===== config.mk =====
export PLATFORM = ihp-sg13g2
export DESIGN_NAME = uart_tx_framer
export DESIGN_NICKNAME = d
export VERILOG_FILES = /design/src/rtl/uart_pkg.sv /design/src/rtl/uart_frame_buf.sv /design/src/rtl/uart_tx_framer.sv
export SDC_FILE = /design/constraint.sdc
export NUM_CORES = 1
export LEC_CHECK = 0
export BUFFER_PORTS_ARGS = -buffer_cell sg13g2_buf_2
export CAP_MARGIN = 20
export CELL_PAD_IN_SITES_DETAIL_PLACEMENT = 1
export CELL_PAD_IN_SITES_GLOBAL_PLACEMENT = 2
export CORE_MARGIN = 24
export CORE_UTILIZATION = 46
export DETAILED_ROUTE_END_ITERATION = 7
export PLACE_DENSITY = 0.91
export RECOVER_POWER = 25
export SLEW_MARGIN = 20
export SYNTH_ARGS = -nofsm -noshare
export SYNTH_HDL_FRONTEND = slang
export SYNTH_SLANG_ARGS = --single-unit

===== constraint.sdc =====
create_clock -name Clk -period 2.77 [get_ports Clk]
set_input_delay 0.277 -clock Clk [delete_from_list [all_inputs] [get_ports Clk]]
set_output_delay 0.277 -clock Clk [all_outputs]
set_load 0.05 [all_outputs]

===== src/rtl/uart_pkg.sv =====
// rtl/uart_pkg.sv - shared types, constants and byte helpers for the UART transmit framer
//
// Contents:
//   byte_t          8-bit byte type used by the checksum helpers
//   SOF_DEFAULT     default start-of-frame marker (8'h7E)
//   framer_state_t  framer FSM state encoding
//   crc8_step       one byte of CRC-8 (poly 0x07, MSB-first, no reflection)
//   checksum_update one byte of the additive mod-256 running sum
package uart_pkg;

   typedef logic [7:0] byte_t;

   localparam byte_t SOF_DEFAULT = 8'h7E;

   typedef enum logic [2:0] {
      ST_IDLE,
      ST_COLLECT,
      ST_PUSH_SOF,
      ST_PUSH_LEN,
      ST_PUSH_DATA,
      ST_PUSH_CHK,
      ST_KICK,
      ST_DRAIN
   } framer_state_t;

   function automatic byte_t crc8_step(input byte_t data, input byte_t crc);
      byte_t c;
      c = crc ^ data;
      for (int i = 0; i < 8; i++) begin
         c = c[7] ? ((c << 1) ^ 8'h07) : (c << 1);
      end
      return c;
   endfunction

   function automatic byte_t checksum_update(input byte_t sum, input byte_t data);
      return sum + data;
   endfunction

endpackage


===== src/rtl/uart_frame_buf.sv =====
// rtl/uart_frame_buf.sv - payload store for one frame with write pointer and read index
//
// Ports:
//   clk_i, rst_ni   clock, asynchronous active-low reset of the pointers
//   clr_i           empty the buffer (write pointer and read index to 0)
//   wr_en_i         store wr_data_i at the write pointer and advance it
//   wr_data_i       payload byte to store
//   rd_next_i       advance the read index
//   rd_data_o       byte at the read index
//   count_o         number of bytes stored (write pointer)
//   rd_idx_o        current read index
module uart_frame_buf #(
   parameter int unsigned DataBits = 8,
   parameter int unsigned Depth    = 16,
   parameter int unsigned CntW     = $clog2(Depth + 1)
) (
   input  logic                clk_i,
   input  logic                rst_ni,
   input  logic                clr_i,
   input  logic                wr_en_i,
   input  logic [DataBits-1:0] wr_data_i,
   input  logic                rd_next_i,
   output logic [DataBits-1:0] rd_data_o,
   output logic [CntW-1:0]     count_o,
   output logic [CntW-1:0]     rd_idx_o
);

   localparam int unsigned IdxW = (Depth > 1) ? $clog2(Depth) : 1;

   logic [DataBits-1:0] mem_q [Depth];
   logic [CntW-1:0]     wptr_q, wptr_d;
   logic [CntW-1:0]     ridx_q, ridx_d;

   always_comb begin
      wptr_d = wptr_q;
      ridx_d = ridx_q;
      if (clr_i) begin
         wptr_d = '0;
         ridx_d = '0;
      end else begin
         if (wr_en_i)   wptr_d = wptr_q + 1'b1;
         if (rd_next_i) ridx_d = ridx_q + 1'b1;
      end
   end

   always_ff @(posedge clk_i or negedge rst_ni) begin
      if (!rst_ni) begin
         wptr_q <= '0;
         ridx_q <= '0;
      end else begin
         wptr_q <= wptr_d;
         ridx_q <= ridx_d;
      end
   end

   // Payload storage needs no reset: nothing is read before it is written.
   always_ff @(posedge clk_i) begin
      if (wr_en_i && !clr_i) mem_q[IdxW'(wptr_q)] <= wr_data_i;
   end

   assign rd_data_o = mem_q[IdxW'(ridx_q)];
   assign count_o   = wptr_q;
   assign rd_idx_o  = ridx_q;

endmodule


===== src/rtl/uart_tx_framer.sv =====
// rtl/uart_tx_framer.sv - collects a payload frame and pushes SOF/LEN/payload/CHK to the UART controller
//
// Build option: define UART_TX_FRAMER_CRC8_EN to make CHK a CRC-8 over LEN and payload;
// otherwise CHK is the two's complement of the byte sum of LEN and payload.
//
// Ports:
//   Clk, Reset                 clock, asynchronous active-low reset
//   InByte/InValid/InLast      payload stream from user logic
//   InReady                    framer can accept a payload byte
//   Abort                      drop the frame being collected
//   UpFull, UpEmpty, CtlBusy   controller upload FIFO and busy status
//   UpByte, VerifyByte         byte and commit strobe into the upload FIFO
//   SendData                   one-cycle start-transmission pulse
//   FrameDone                  one-cycle pulse once the controller has drained the frame
//   Overflow                   sticky: payload hit MaxPayload without InLast
module uart_tx_framer import uart_pkg::*; #(
   parameter int unsigned         DataBits   = 8,
   parameter int unsigned         MaxPayload = 16,
   parameter logic [DataBits-1:0] SofByte    = SOF_DEFAULT
) (
   input  logic                Clk,
   input  logic                Reset,
   input  logic [DataBits-1:0] InByte,
   input  logic                InValid,
   input  logic                InLast,
   output logic                InReady,
   input  logic                Abort,
   input  logic                UpFull,
   input  logic                UpEmpty,
   input  logic                CtlBusy,
   output logic [DataBits-1:0] UpByte,
   output logic                VerifyByte,
   output logic                SendData,
   output logic                FrameDone,
   output logic                Overflow
);

   localparam int unsigned CntW = $clog2(MaxPayload + 1);

   framer_state_t       state_q, state_d;
   logic                phase_q, phase_d;   // 0: push cycle A (commit), 1: cycle B (strobe low)
   logic                seen_q, seen_d;     // drain condition already true on the previous cycle
   logic [DataBits-1:0] chk_q, chk_d;
   logic                in_ready_q, in_ready_d;
   logic [DataBits-1:0] up_byte_q, up_byte_d;
   logic                verify_q, verify_d;
   logic                send_q, send_d;
   logic                done_q, done_d;
   logic                ovf_q, ovf_d;

   logic                buf_wr, buf_clr, buf_rd_next;
   logic [DataBits-1:0] buf_rd_data;
   logic [CntW-1:0]     count, rd_idx;
   logic                accept;
   logic [DataBits-1:0] push_byte;

   uart_frame_buf #(
      .DataBits (DataBits),
      .Depth    (MaxPayload),
      .CntW     (CntW)
   ) u_buf (
      .clk_i     (Clk),
      .rst_ni    (Reset),
      .clr_i     (buf_clr),
      .wr_en_i   (buf_wr),
      .wr_data_i (InByte),
      .rd_next_i (buf_rd_next),
      .rd_data_o (buf_rd_data),
      .count_o   (count),
      .rd_idx_o  (rd_idx)
   );

   function automatic logic [DataBits-1:0] chk_fold(input logic [DataBits-1:0] c,
                                                    input logic [DataBits-1:0] b);
`ifdef UART_TX_FRAMER_CRC8_EN
      return DataBits'(crc8_step(byte_t'(b), byte_t'(c)));
`else
      return DataBits'(checksum_update(byte_t'(c), byte_t'(b)));
`endif
   endfunction

   function automatic logic [DataBits-1:0] chk_final(input logic [DataBits-1:0] c);
`ifdef UART_TX_FRAMER_CRC8_EN
      return c;
`else
      return '0 - c;   // makes LEN + payload + CHK sum to zero
`endif
   endfunction

   always_comb begin
      state_d     = state_q;
      phase_d     = phase_q;
      seen_d      = seen_q;
      chk_d       = chk_q;
      in_ready_d  = 1'b0;
      up_byte_d   = up_byte_q;
      verify_d    = 1'b0;
      send_d      = 1'b0;
      done_d      = 1'b0;
      ovf_d       = ovf_q;
      buf_wr      = 1'b0;
      buf_clr     = 1'b0;
      buf_rd_next = 1'b0;
      accept      = InValid && in_ready_q && !Abort;
      push_byte   = '0;

      case (state_q)
         ST_IDLE, ST_COLLECT: begin
            if (Abort) begin
               buf_clr = 1'b1;
               state_d = ST_IDLE;
            end else if (accept) begin
               buf_wr  = 1'b1;
               state_d = ST_COLLECT;
               if (InLast) begin
                  state_d = ST_PUSH_SOF;
               end else if (32'(count) + 32'd1 == MaxPayload) begin
                  ovf_d   = 1'b1;
                  state_d = ST_PUSH_SOF;
               end
            end
         end

         ST_PUSH_SOF, ST_PUSH_LEN, ST_PUSH_DATA, ST_PUSH_CHK: begin
            case (state_q)
               ST_PUSH_SOF:  push_byte = SofByte;
               ST_PUSH_LEN:  push_byte = DataBits'(count);
               ST_PUSH_DATA: push_byte = buf_rd_data;
               default:      push_byte = chk_final(chk_q);
            endcase

            if (!phase_q) begin
               // A full FIFO simply holds us in cycle A until there is room.
               if (!UpFull) begin
                  up_byte_d = push_byte;
                  verify_d  = 1'b1;
                  phase_d   = 1'b1;
                  if (state_q == ST_PUSH_SOF) begin
                     chk_d = '0;
                  end else if (state_q == ST_PUSH_LEN || state_q == ST_PUSH_DATA) begin
                     chk_d = chk_fold(chk_q, push_byte);
                  end
               end
            end else begin
               phase_d = 1'b0;
               case (state_q)
                  ST_PUSH_SOF: state_d = ST_PUSH_LEN;
                  ST_PUSH_LEN: state_d = ST_PUSH_DATA;
                  ST_PUSH_DATA: begin
                     if (32'(rd_idx) + 32'd1 == 32'(count)) state_d = ST_PUSH_CHK;
                     else                                   buf_rd_next = 1'b1;
                  end
                  default: state_d = ST_KICK;
               endcase
            end
         end

         ST_KICK: begin
            send_d  = 1'b1;
            seen_d  = 1'b0;
            state_d = ST_DRAIN;
         end

         ST_DRAIN: begin
            if (UpEmpty && !CtlBusy) begin
               if (seen_q) begin
                  done_d  = 1'b1;
                  buf_clr = 1'b1;
                  seen_d  = 1'b0;
                  state_d = ST_IDLE;
               end else begin
                  seen_d = 1'b1;
               end
            end else begin
               seen_d = 1'b0;
            end
         end

         default: state_d = ST_IDLE;
      endcase

      in_ready_d = (state_d == ST_IDLE) || (state_d == ST_COLLECT);
   end

   always_ff @(posedge Clk or negedge Reset) begin
      if (!Reset) begin
         state_q    <= ST_IDLE;
         phase_q    <= 1'b0;
         seen_q     <= 1'b0;
         chk_q      <= '0;
         in_ready_q <= 1'b0;
         up_byte_q  <= '0;
         verify_q   <= 1'b0;
         send_q     <= 1'b0;
         done_q     <= 1'b0;
         ovf_q      <= 1'b0;
      end else begin
         state_q    <= state_d;
         phase_q    <= phase_d;
         seen_q     <= seen_d;
         chk_q      <= chk_d;
         in_ready_q <= in_ready_d;
         up_byte_q  <= up_byte_d;
         verify_q   <= verify_d;
         send_q     <= send_d;
         done_q     <= done_d;
         ovf_q      <= ovf_d;
      end
   end

   assign InReady    = in_ready_q;
   assign UpByte     = up_byte_q;
   assign VerifyByte = verify_q;
   assign SendData   = send_q;
   assign FrameDone  = done_q;
   assign Overflow   = ovf_q;

endmodule


== Word-level counts from Yosys, hierarchy flattened ==
Memory sizes are Yosys's and may differ from the RTL's.
Index checks and enable logic that the tools add are counted.
Storage, ports and cells
  output and inout port bits: 13
  memories: 1
  memory bits (writable): 128
  register bits after elaboration: 36
Cells by class
  reduce and logical (&&, ||, !) cells: 20
  eq/ne operators: 10
  bitwise logic cells: 4
  add/sub/neg operators: 6
  muxes and demuxes: 39
Memories
  u_buf.mem_q: words 16, bits a word 8, rd ports 1, clocked after Yosys merged registers in 0, wr ports 1, RTL line uart_frame_buf.sv:30  | logic [DataBits-1:0] mem_q [Depth];
Operator list (number)
  8-bit 2-to-1 mux: 3
  8-bit case mux with 3 select lines: 1
  5-bit 2-to-1 mux: 4
  1-bit 2-to-1 mux: 19
  3-bit 2-to-1 mux: 6
  5-bit by 1-bit adder with 6-bit output (second input constant): 2
  3-bit == test (second input constant): 4
  3-bit case mux with 4 select lines: 1
  5-bit by 1-bit adder with 5-bit output (second input constant): 2
  3-bit case mux with 3 select lines: 1
  8-bit adder: 1
  2-bit nonzero test: 4
  1-bit by 8-bit subtractor with 8-bit output (first input constant): 1
  3-bit by 1-bit == test with 1-bit output (second input constant): 2
  3-bit by 2-bit == test with 1-bit output (second input constant): 2
  6-bit by 5-bit == test with 1-bit output: 1
  6-bit by 5-bit == test with 1-bit output (second input constant): 1
  3-bit logical NOT: 2
  5-bit AND reduction: 1
  1-bit logical AND: 4
  2-bit 2-to-1 mux: 2
  1-bit inverter: 4
  1-bit case mux with 2 select lines: 2
  4-bit AND reduction: 1
  5 further kinds: 8

== Logic depth before layout (Yosys ltp) ==
Gate-level depths: netlist of run 1.
  depth in word-level cells: 9
  mapped depth: 15
  depth with buffers taken out: 11

== Hierarchy ==
From an unflattened synthesis of run 1, not the netlist that was laid out.
Second synthesis, totals
  cell total of the unflattened synthesis: 709
  area, all modules: 15547.3 um^2
Modules (own cells, without submodules)
  uart_frame_buf: cells an instance 433, instances 1, area each 11838.9 um^2
  uart_tx_framer: cells an instance 276, instances 1, area each 3708.3 um^2

== Worst setup path after synthesis of run 1 ==
Ideal clock, no wire load.
  path kind: reg-to-reg
  start: reg u_buf.ridx_q[0], in the netlist u_buf.rd_idx_o[0]
  end: reg chk_q[6]
  arrival: 1.834 ns
  clock period less this slack: 1.961 ns
  setup slack: 0.809 ns
  cell stages (with the launch flop): 14
  required time: 2.643 ns
  setup time: 0.127 ns
  cells stage by stage: dfrbpq_1 -> buf_16 -> buf_16 -> mux4_1 -> mux4_1 -> mux2_1 -> mux2_1 -> inv_2 -> a221oi_1 -> or4_1 -> o21ai_1 -> and3_1 -> or3_1 -> a22oi_1
Between the ends
  longest elaborated chain between the ends: 6
Ends and longest elaborated chain
  start, declared: RTL line uart_frame_buf.sv:32  | logic [CntW-1:0] ridx_q, ridx_d;
  start signal, assigned: RTL line uart_frame_buf.sv:52  | ridx_q <= ridx_d;
  memory read 16 x 8 bit
  8-bit case mux with 3 select lines: RTL line uart_tx_framer.sv:125  | case (state_q)
  8-bit 2-to-1 mux: RTL line uart_tx_framer.sv:107  | case (state_q)
  8-bit adder: RTL line uart_pkg.sv:36  | return sum + data;
  8-bit 2-to-1 mux: RTL line uart_tx_framer.sv:140  | end else if (state_q == ST_PUSH_LEN || state_q == ST_PUSH_DATA) begin
  8-bit 2-to-1 mux: RTL line uart_tx_framer.sv:138  | if (state_q == ST_PUSH_SOF) begin
  end signal, assigned: RTL line uart_tx_framer.sv:201  | chk_q <= chk_d;
  end, declared: RTL line uart_tx_framer.sv:43  | logic [DataBits-1:0] chk_q, chk_d;
Every way passes these cells. The select of a mux whose other input is x is not followed.
A chain may end at the register's enable or synchronous reset.

== Worst setup path in the final report of run 1 ==
Ends and elaborated chain as after synthesis.

==> results of run 1 <==
-- kinds of logic (layout without fill, tap and decap cells) --
| kind of cell | Yosys count | in the layout | synth area share |
|---|---|---|---|
| AO/OA/AOI/OAI | 72 | 72 | 0.0490 |
| XOR/XNOR | 21 | 21 | 0.0197 |
| buffers and inverters | 98 | 174 | 0.0583 |
| flip-flops | 164 | 164 | 0.520 |
| multiplexers | 177 | 177 | 0.252 |
| other | 1 | 128 | 0.000470 |
| AND/OR/NAND/NOR | 175 | 175 | 0.101 |
-- power groups by stage --
stage,Combinational [uW],Sequential (uW),Clock (uW)
finish,1740,3570,2510
global route,1870,3590,2650
CTS,1750,3580,2540
detailed placement,1740,3600,0
global placement,1690,3590,0
floorplan,1480,3600,0
-- cell type report --
class / instances / area share
clock buffer: 49 / 0.0840
clock inverter: 4 / 0.00122
tie: 128 / 0.0519
timing repair buffer: 101 / 0.0447
sequential: 164 / 0.449
inverter: 20 / 0.00628
multi-input combinational: 445 / 0.363
-- per-stage QoR --
step / worst slack (ns) / util / instances / total power (uW)
floorplan: 0.809 / - / 835 / 5080
global placement: 0.401 / 0.505 / 858 / 5290
detailed placement: 0.369 / 0.505 / 858 / 5340
CTS: 0.364 / 0.552 / 911 / 7860
global route: 0.143 / 0.551 / 911 / 8110
finish: 0.327 / 0.551 / 911 / 7830
-- worst min-delay path by stage --
stage                         end  slack (ns)  cells after the start
2_1_floorplan  u_buf.mem_q[10][3]        0.30                      1
3_3_place_gp            UpByte[7]        0.27                      2
3_5_place_dp            UpByte[6]        0.28                      2
4_1_cts         u_buf.mem_q[0][4]        0.08                      2
5_1_grt         u_buf.mem_q[0][4]        0.08                      2
6_report        u_buf.mem_q[0][4]        0.11                      2
-- layer usage --
layer	wire length (um)	vias up	GRT usage	share of wire
Metal1	-	2948	-	-
Metal2	16700	2840	0.191	0.55
Metal3	13300	75	0.119	0.44
Metal4	343	0	0.000403	0.011
Metal5	0	-	0	0
-- sequential cells by signal, indices dropped and copies added (netlist names) --
register and flops:
FrameDone 1, InReady 1, Overflow 1, SendData 1, UpByte 8, VerifyByte 1
chk_q 8, phase_q 1, seen_q 1, state_q 3, u_buf.count_o 5, u_buf.mem_q 128
u_buf.rd_idx_o 5
-- worst register-to-register path: cells and delay by family (launching register included) --
kind                   cells  stage delay, ns
AOI/OAI and AO/OA          6            0.73
buffers and inverters      2            0.32
DFF                        1            0.31
muxes                      2            0.40
and+or+nand+nor            3            0.55
-- synth_stat cells --
| master | count | share of area |
|---|---|---|
| a22oi_1 | 7 | 0.0049 |
| mux4_1 | 34 | 0.084 |
| mux2_1 | 143 | 0.17 |
| nor3_1 | 12 | 0.0070 |
| nor3_2 | 2 | 0.0021 |
| xor2_1 | 7 | 0.0066 |
| buf_8 | 3 | 0.0046 |
| nor2b_1 | 9 | 0.0053 |
| or4_1 | 2 | 0.0019 |
| nand3_1 | 20 | 0.012 |
| nor2_2 | 1 | 0.00070 |
| nand4_1 | 5 | 0.0035 |
| buf_4 | 5 | 0.0047 |
| o21ai_1 | 31 | 0.018 |
| a21o_2 | 1 | 0.00094 |
| nor2_1 | 41 | 0.019 |
| or3_1 | 3 | 0.0025 |
| a21oi_2 | 1 | 0.00094 |
| a221oi_1 | 8 | 0.0075 |
| a21oi_1 | 14 | 0.0082 |
| inv_2 | 2 | 0.00094 |
| nand3b_1 | 2 | 0.0016 |
| xnor2_1 | 14 | 0.013 |
| tiehi | 1 | 0.00047 |
| dfrbpq_1 | 164 | 0.52 |
| buf_1 | 55 | 0.026 |
| inv_1 | 18 | 0.0063 |
| buf_16 | 3 | 0.0088 |
| nand2b_1 | 13 | 0.0076 |
| nand2_1 | 39 | 0.018 |
| and3_1 | 5 | 0.0041 |
| and2_1 | 8 | 0.0047 |
| buf_2 | 12 | 0.0070 |
| nand2b_2 | 1 | 0.00094 |
| a21o_1 | 10 | 0.0082 |
| or2_1 | 5 | 0.0029 |
| nor4_2 | 2 | 0.0028 |
| nor4_1 | 5 | 0.0035 |
==> results.json, run 1 <==
{
  "cp_top_family": "compound AO/OA/AOI/OAI gates",
  "crit_top_cell": "o21ai_1",
  "holdWs_ns": 0.105,
  "seqPwrFrac": 0.456,
  "irDropWorstVdd_mv": 7.35,
  "ios": 29,
  "avgRoutedWirePerCell_um": 33.3,
  "fmax_mhz": 409,
  "postCtsSetupRepairBufs": 0,
  "finalHoldViolations": 0,
  "viasPerCell": 6.44,
  "crit_end": "chk_q[6]",
  "grt_pass1_vias": 6464,
  "r2r_end": "chk_q[6]",
  "gr-total-overflow": 0,
  "htree_levels": 5,
  "p_sw_frac": 0.232,
  "worstMarginPinSlew_ns": 0.452,
  "critPathArrivalTime_ns": 2.68,
  "seq_area_sq_um": 8030,
  "ys_types": 38,
  "nNetsFinal": 925,
  "tns_ns": 0,
  "antennaDiodeCount": 0,
  "antenna_found_initial": 0,
  "grt_pass1_wl_mm": 46.9,
  "multiInputGateArea_sq_um": 6510,
  "maxCapViolCount": 0,
  "syn_inst": 708,
  "fin_area_sq_um": 17900,
  "synthToLayoutAreaGrowth_pct": 15.9,
  "worst-path-buf-inv": 2,
  "synth_area_sq_um": 15400,
  "dieArea_sq_um": 53500,
  "place.gp.congestion": 0.504,
  "hp-class": "primary input to flop",
  "finalMaxSlewViolations": 0,
  "grt_start_max_net_pins": 17,
  "ctsHoldBuffers": 0,
  "placed_area_sq_um": 16400,
  "yosysWarnings": 1,
  "seq_area_frac_synth": 0.520,
  "violations": "max-fanout violations",
  "end_kind": "flop",
  "fp.dieW_um": 231,
  "layout_min_cycle_time_ns": 2.44,
  "fin_crit_sh": 0.882,
  "path_clk_slew_ns": 0.03,
  "cts_made_buffers": 49,
  "reg2regPathDepth": 13,
  "cts_sinks": 164,
  "drtIter0Drc": 275,
  "cts_tree": "built",
  "dp_hpwl_mm": 22.0,
  "cp.depth": 13,
  "grt_usage": 0.0758,
  "layout_commonest_cell": "dfrbpq_1",
  "ant_nets": 0,
  "num-fill-cells": 1960,
  "clock_latency_ns": 0.37,
  "clockRootBuffer": "buf_8",
  "num_tap_cells": 0,
  "layout_common_cells": "dfrbpq_1, mux2_1, tiehi",
  "status": "complete, but fails checks",
  "clock_path_buffers": 3,
  "worstPathRequired_ns": 3.01,
  "avgSynthCellArea_sq_um": 21.8,
  "drv_fanout": 1,
  "p_per_area_nw_per_um2": 437,
  "r2r_slack_ns": 0.33,
  "crit_type": "flop to flop",
  "drive_above_1_share": 0.0878,
  "slowest_stage": "dfrbpq_1",
  "drc": 0,
  "post_cts_resized": 0,
  "internal-power_uw": 6010,
  "start_util": 0.475,
  "drtPass1Iterations": 4,
  "min_from": "InByte[4]",
  "rows": 47,
  "vias": 5863,
  "start_kind": "flop",
  "fin_worst_skew_ns": 0.00564,
  "routed_wl_mm": 30.4,
  "port_buffers": 28,
  "path_cells": "buf_8, buf_1, mux4_1, mux2_1, a22oi_1, nand2b_2, o21ai_1, a221oi_1, or4_1, o21ai_1, and3_1, o21ai_1, a22oi_1",
  "crit_path_max_fanout": 8,
  "rsz0062_at_grt": "false",
  "crit_path_max_incr_delay_ns": 0.31,
  "netSwitchingPower_uw": 1820,
  "crit_start": "u_buf.rd_idx_o[0]",
  "setup_violations": 0,
  "slew_headroom": 0.820,
  "coreArea_sq_um": 32500,
  "comb_power_share": 0.222,
  "cellLeakagePower_uw": 0.940,
  "r2r_start": "u_buf.rd_idx_o[0]",
  "pwr-share-clk": 0.321,
  "die-height_um": 231,
  "ys_ff_latch": 164
}
Note: power is estimated with default switching activity, not from simulation.
==> inputs of run 2 (changes only) <==
--- a/config.mk
+++ b/config.mk
@@ -5,14 +5,15 @@
 export SDC_FILE = /design/constraint.sdc
 export NUM_CORES = 1
 export LEC_CHECK = 0
+export ABC_AREA = 1
 export BUFFER_PORTS_ARGS = -buffer_cell sg13g2_buf_2
 export CAP_MARGIN = 20
 export CELL_PAD_IN_SITES_DETAIL_PLACEMENT = 1
 export CELL_PAD_IN_SITES_GLOBAL_PLACEMENT = 2
-export CORE_MARGIN = 24
-export CORE_UTILIZATION = 46
+export CORE_MARGIN = 22
+export CORE_UTILIZATION = 41
 export DETAILED_ROUTE_END_ITERATION = 7
-export PLACE_DENSITY = 0.91
+export PLACE_DENSITY = 0.89
 export RECOVER_POWER = 25
 export SLEW_MARGIN = 20
 export SYNTH_ARGS = -nofsm -noshare
==> run 2 against run 1 <==
Compared with the run above:
- the flow still finishes with violations (max-fanout violations)
- synthesized area decreased by 3.9%
- final area decreased by 1.6%
- cell count increased by 30%
- sequential power increased by 4%
- fmax increased by 5.1%
- non-clock buffer count increased by 12
- first-iteration DRC count decreased by 12%
- clock skew about the same
- total power decreased by 1.5%
- critical path type unchanged
- largest cell class unchanged
==> results.json, run 2 <==
{
  "grt_start_max_net_pins": 17,
  "yosysTopAreaCell": "dfrbpq_1",
  "dieArea_sq_um": 54900,
  "antennaDiodeCount": 0,
  "cts_made_buffers": 49,
  "worstMarginPinSlew_ns": 0.634,
  "fin_worst_skew_ns": 0.00560,
  "layout_common_cells": "nand2_1, dfrbpq_1, o21ai_1",
  "path_clk_slew_ns": 0.03,
  "synthXorXnorAreaFrac": 0.0166,
  "synth_compound_area_frac": 0.136,
  "drive_above_1_share": 0.0750,
  "synth-main-ff-cell": "dfrbpq_1",
  "largest_reg_flops": 128,
  "clockRootBuffer": "buf_8",
  "irDropWorstVdd_mv": 7.95,
  "layout_min_cycle_time_ns": 2.32,
  "finalHoldViolations": 0,
  "coreArea_sq_um": 35900,
  "tns_ns": 0,
  "seq_area_sq_um": 8030,
  "multiInputGateArea_sq_um": 5970,
  "slew_headroom": 0.747,
  "drv_fanout": 1,
  "ys_ff_latch": 164,
  "htree_levels": 5,
  "synthSimpleGateAreaFrac": 0.239,
  "clock_path_buffers": 3,
  "synth_mux_area_frac": 0.0110,
  "num-fill-cells": 2505,
  "cts_sinks": 164,
  "layout_commonest_cell": "nand2_1",
  "violations": "max-fanout violations",
  "drtIter0Drc": 243,
  "drtPass1Iterations": 4,
  "cellLeakagePower_uw": 1.12,
  "ant_nets": 0,
  "fin_cells": 1186,
  "crit_type": "flop to flop",
  "synth.most_common_cell": "nand2_1",
  "cts_tree": "built",
  "place.gp.congestion": 0.472,
  "synth_comb_area_leader": "simple AND/OR/NAND/NOR gates",
  "maxCapViolCount": 0,
  "seq_area_frac_synth": 0.541,
  "ios": 29,
  "postCtsSetupRepairBufs": 0,
  "rows": 50,
  "largest_register": "u_buf.mem_q",
  "grt_pass1_vias": 7455,
  "avgSynthCellArea_sq_um": 15.7,
  "status": "complete, but fails checks",
  "avgRoutedWirePerCell_um": 26.5,
  "syn_inst": 944,
  "yosys-top-cells-count": "nand2_1, dfrbpq_1, o21ai_1, nand3_1, nand2b_1",
  "ctsHoldBuffers": 0,
  "die-height_um": 234,
  "clock_latency_ns": 0.38,
  "post_cts_resized": 0,
  "grt_usage": 0.0788,
  "fmax_mhz": 430,
  "port_buffers": 28,
  "synth_area_sq_um": 14800,
  "end_kind": "flop",
  "num_tap_cells": 0,
  "ys_types": 30,
  "vias": 6834,
  "gr-total-overflow": 0,
  "finalMaxSlewViolations": 0,
  "fin_crit_sh": 0.839,
  "p_per_area_nw_per_um2": 438,
  "nNetsFinal": 1200,
  "crit_path_max_fanout": 8,
  "start_kind": "flop",
  "viasPerCell": 5.76,
  "antenna_found_initial": 0,
  "routed_wl_mm": 31.5,
  "hp-class": "primary input to flop",
  "fp.dieW_um": 234,
  "setup_violations": 0,
  "critPathArrivalTime_ns": 2.58,
  "yosysWarnings": 1,
  "drc": 0,
  "rsz0062_at_grt": "false",
  "worstPathRequired_ns": 3.03,
  "start_util": 0.413,
  "synth.area.top_cells": "dfrbpq_1, nand2_1, o21ai_1",
  "synthToLayoutAreaGrowth_pct": 18.7,
  "dp_hpwl_mm": 24.4,
  "dp.cells": 1133,
  "synth_top_area_frac": 0.541,
  "grt_pass1_wl_mm": 50.1
}
## run 2: changes by cell type after synthesis, moves of 34 or more
cell and change:
mux2_1 -134, mux4_1 -34, nand3_1 +53, nand2b_1 +42, nand2_1 +173, o21ai_1 +129
## run 2: path summary, 6_finish.rpt
path | from | end | slack, ns | depth (start not counted)
setup / recovery | u_buf.rd_idx_o[0] | chk_q[7] | 0.45 | 23
hold / removal | UpEmpty | seen_q | 0.1 | 3
setup reg to reg | u_buf.rd_idx_o[0] | chk_q[7] | 0.45 | 23
hold reg to reg | Overflow | Overflow | 0.28 | 1
max in group asynchronous | Reset | VerifyByte | 1.92 | 4
min in group asynchronous | Reset | FrameDone | 0.17 | 1
## run 2: per-stage QoR
stage                util  cell area [sq um]  hold slack (ns)  worst slack [ns]  power, uW
floorplan               -              15800            0.266              1.11       4830
global placement    0.449              16100            0.274             0.527       5200
detailed placement  0.449              16100            0.279             0.469       5240
CTS                 0.491              17600           0.0851             0.436       7770
global route        0.490              17600           0.0788             0.169       8070
finish              0.490              17600           0.0972             0.446       7710
## run 2: kinds of logic after synthesis
family,after synthesis
compound gates,215
xor+xnor,17
buf+inv,105
flops,164
mux,9
other cells,1
simple gates,433
## run 2: area by class of cell
cell class | count | share of cell area
Timing Repair Buffer | 113 | 0.0482
Clock buffer | 49 | 0.0854
Sequential cell | 164 | 0.456
Multi-Input combinational cell | 674 | 0.339
Clock inverter | 4 | 0.00124
Tie cell | 128 | 0.0527
Inverter | 54 | 0.0176
## run 2: worst max-delay path: stages (launching register included)
cell and delay [ns]:
dfrbpq_1 0.23, inv_2 0.09, buf_1 0.19, buf_1 0.26, nand2b_1 0.11, nand3_1 0.06
nand3_1 0.11, a21oi_1 0.10, nor2_1 0.06, nand2b_1 0.06, nand2_1 0.12, nand2_1 0.06
nand2_1 0.08, nand2_2 0.06, nand2_2 0.06, nand2_2 0.05, nand2_2 0.06, nand2_2 0.04
nand2_2 0.06, nand2_2 0.05, nand3_1 0.10, nand3_1 0.06, nand3_1 0.10, nand2_2 0.04
## run 2: power by group
part,switching (uW),internal (uW)
clock,804,1720
combinational,969,510
sequential,119,3590
total,1890,5820
## run 2: per-layer routing
layer / vias up / track usage / wire length [um]
Metal2: 3153 / 0.196 / 17100
Metal5: - / 0 / 0
Metal4: 0 / 0.000642 / 399
Metal3: 61 / 0.126 / 14000
Metal1: 3620 / - / -
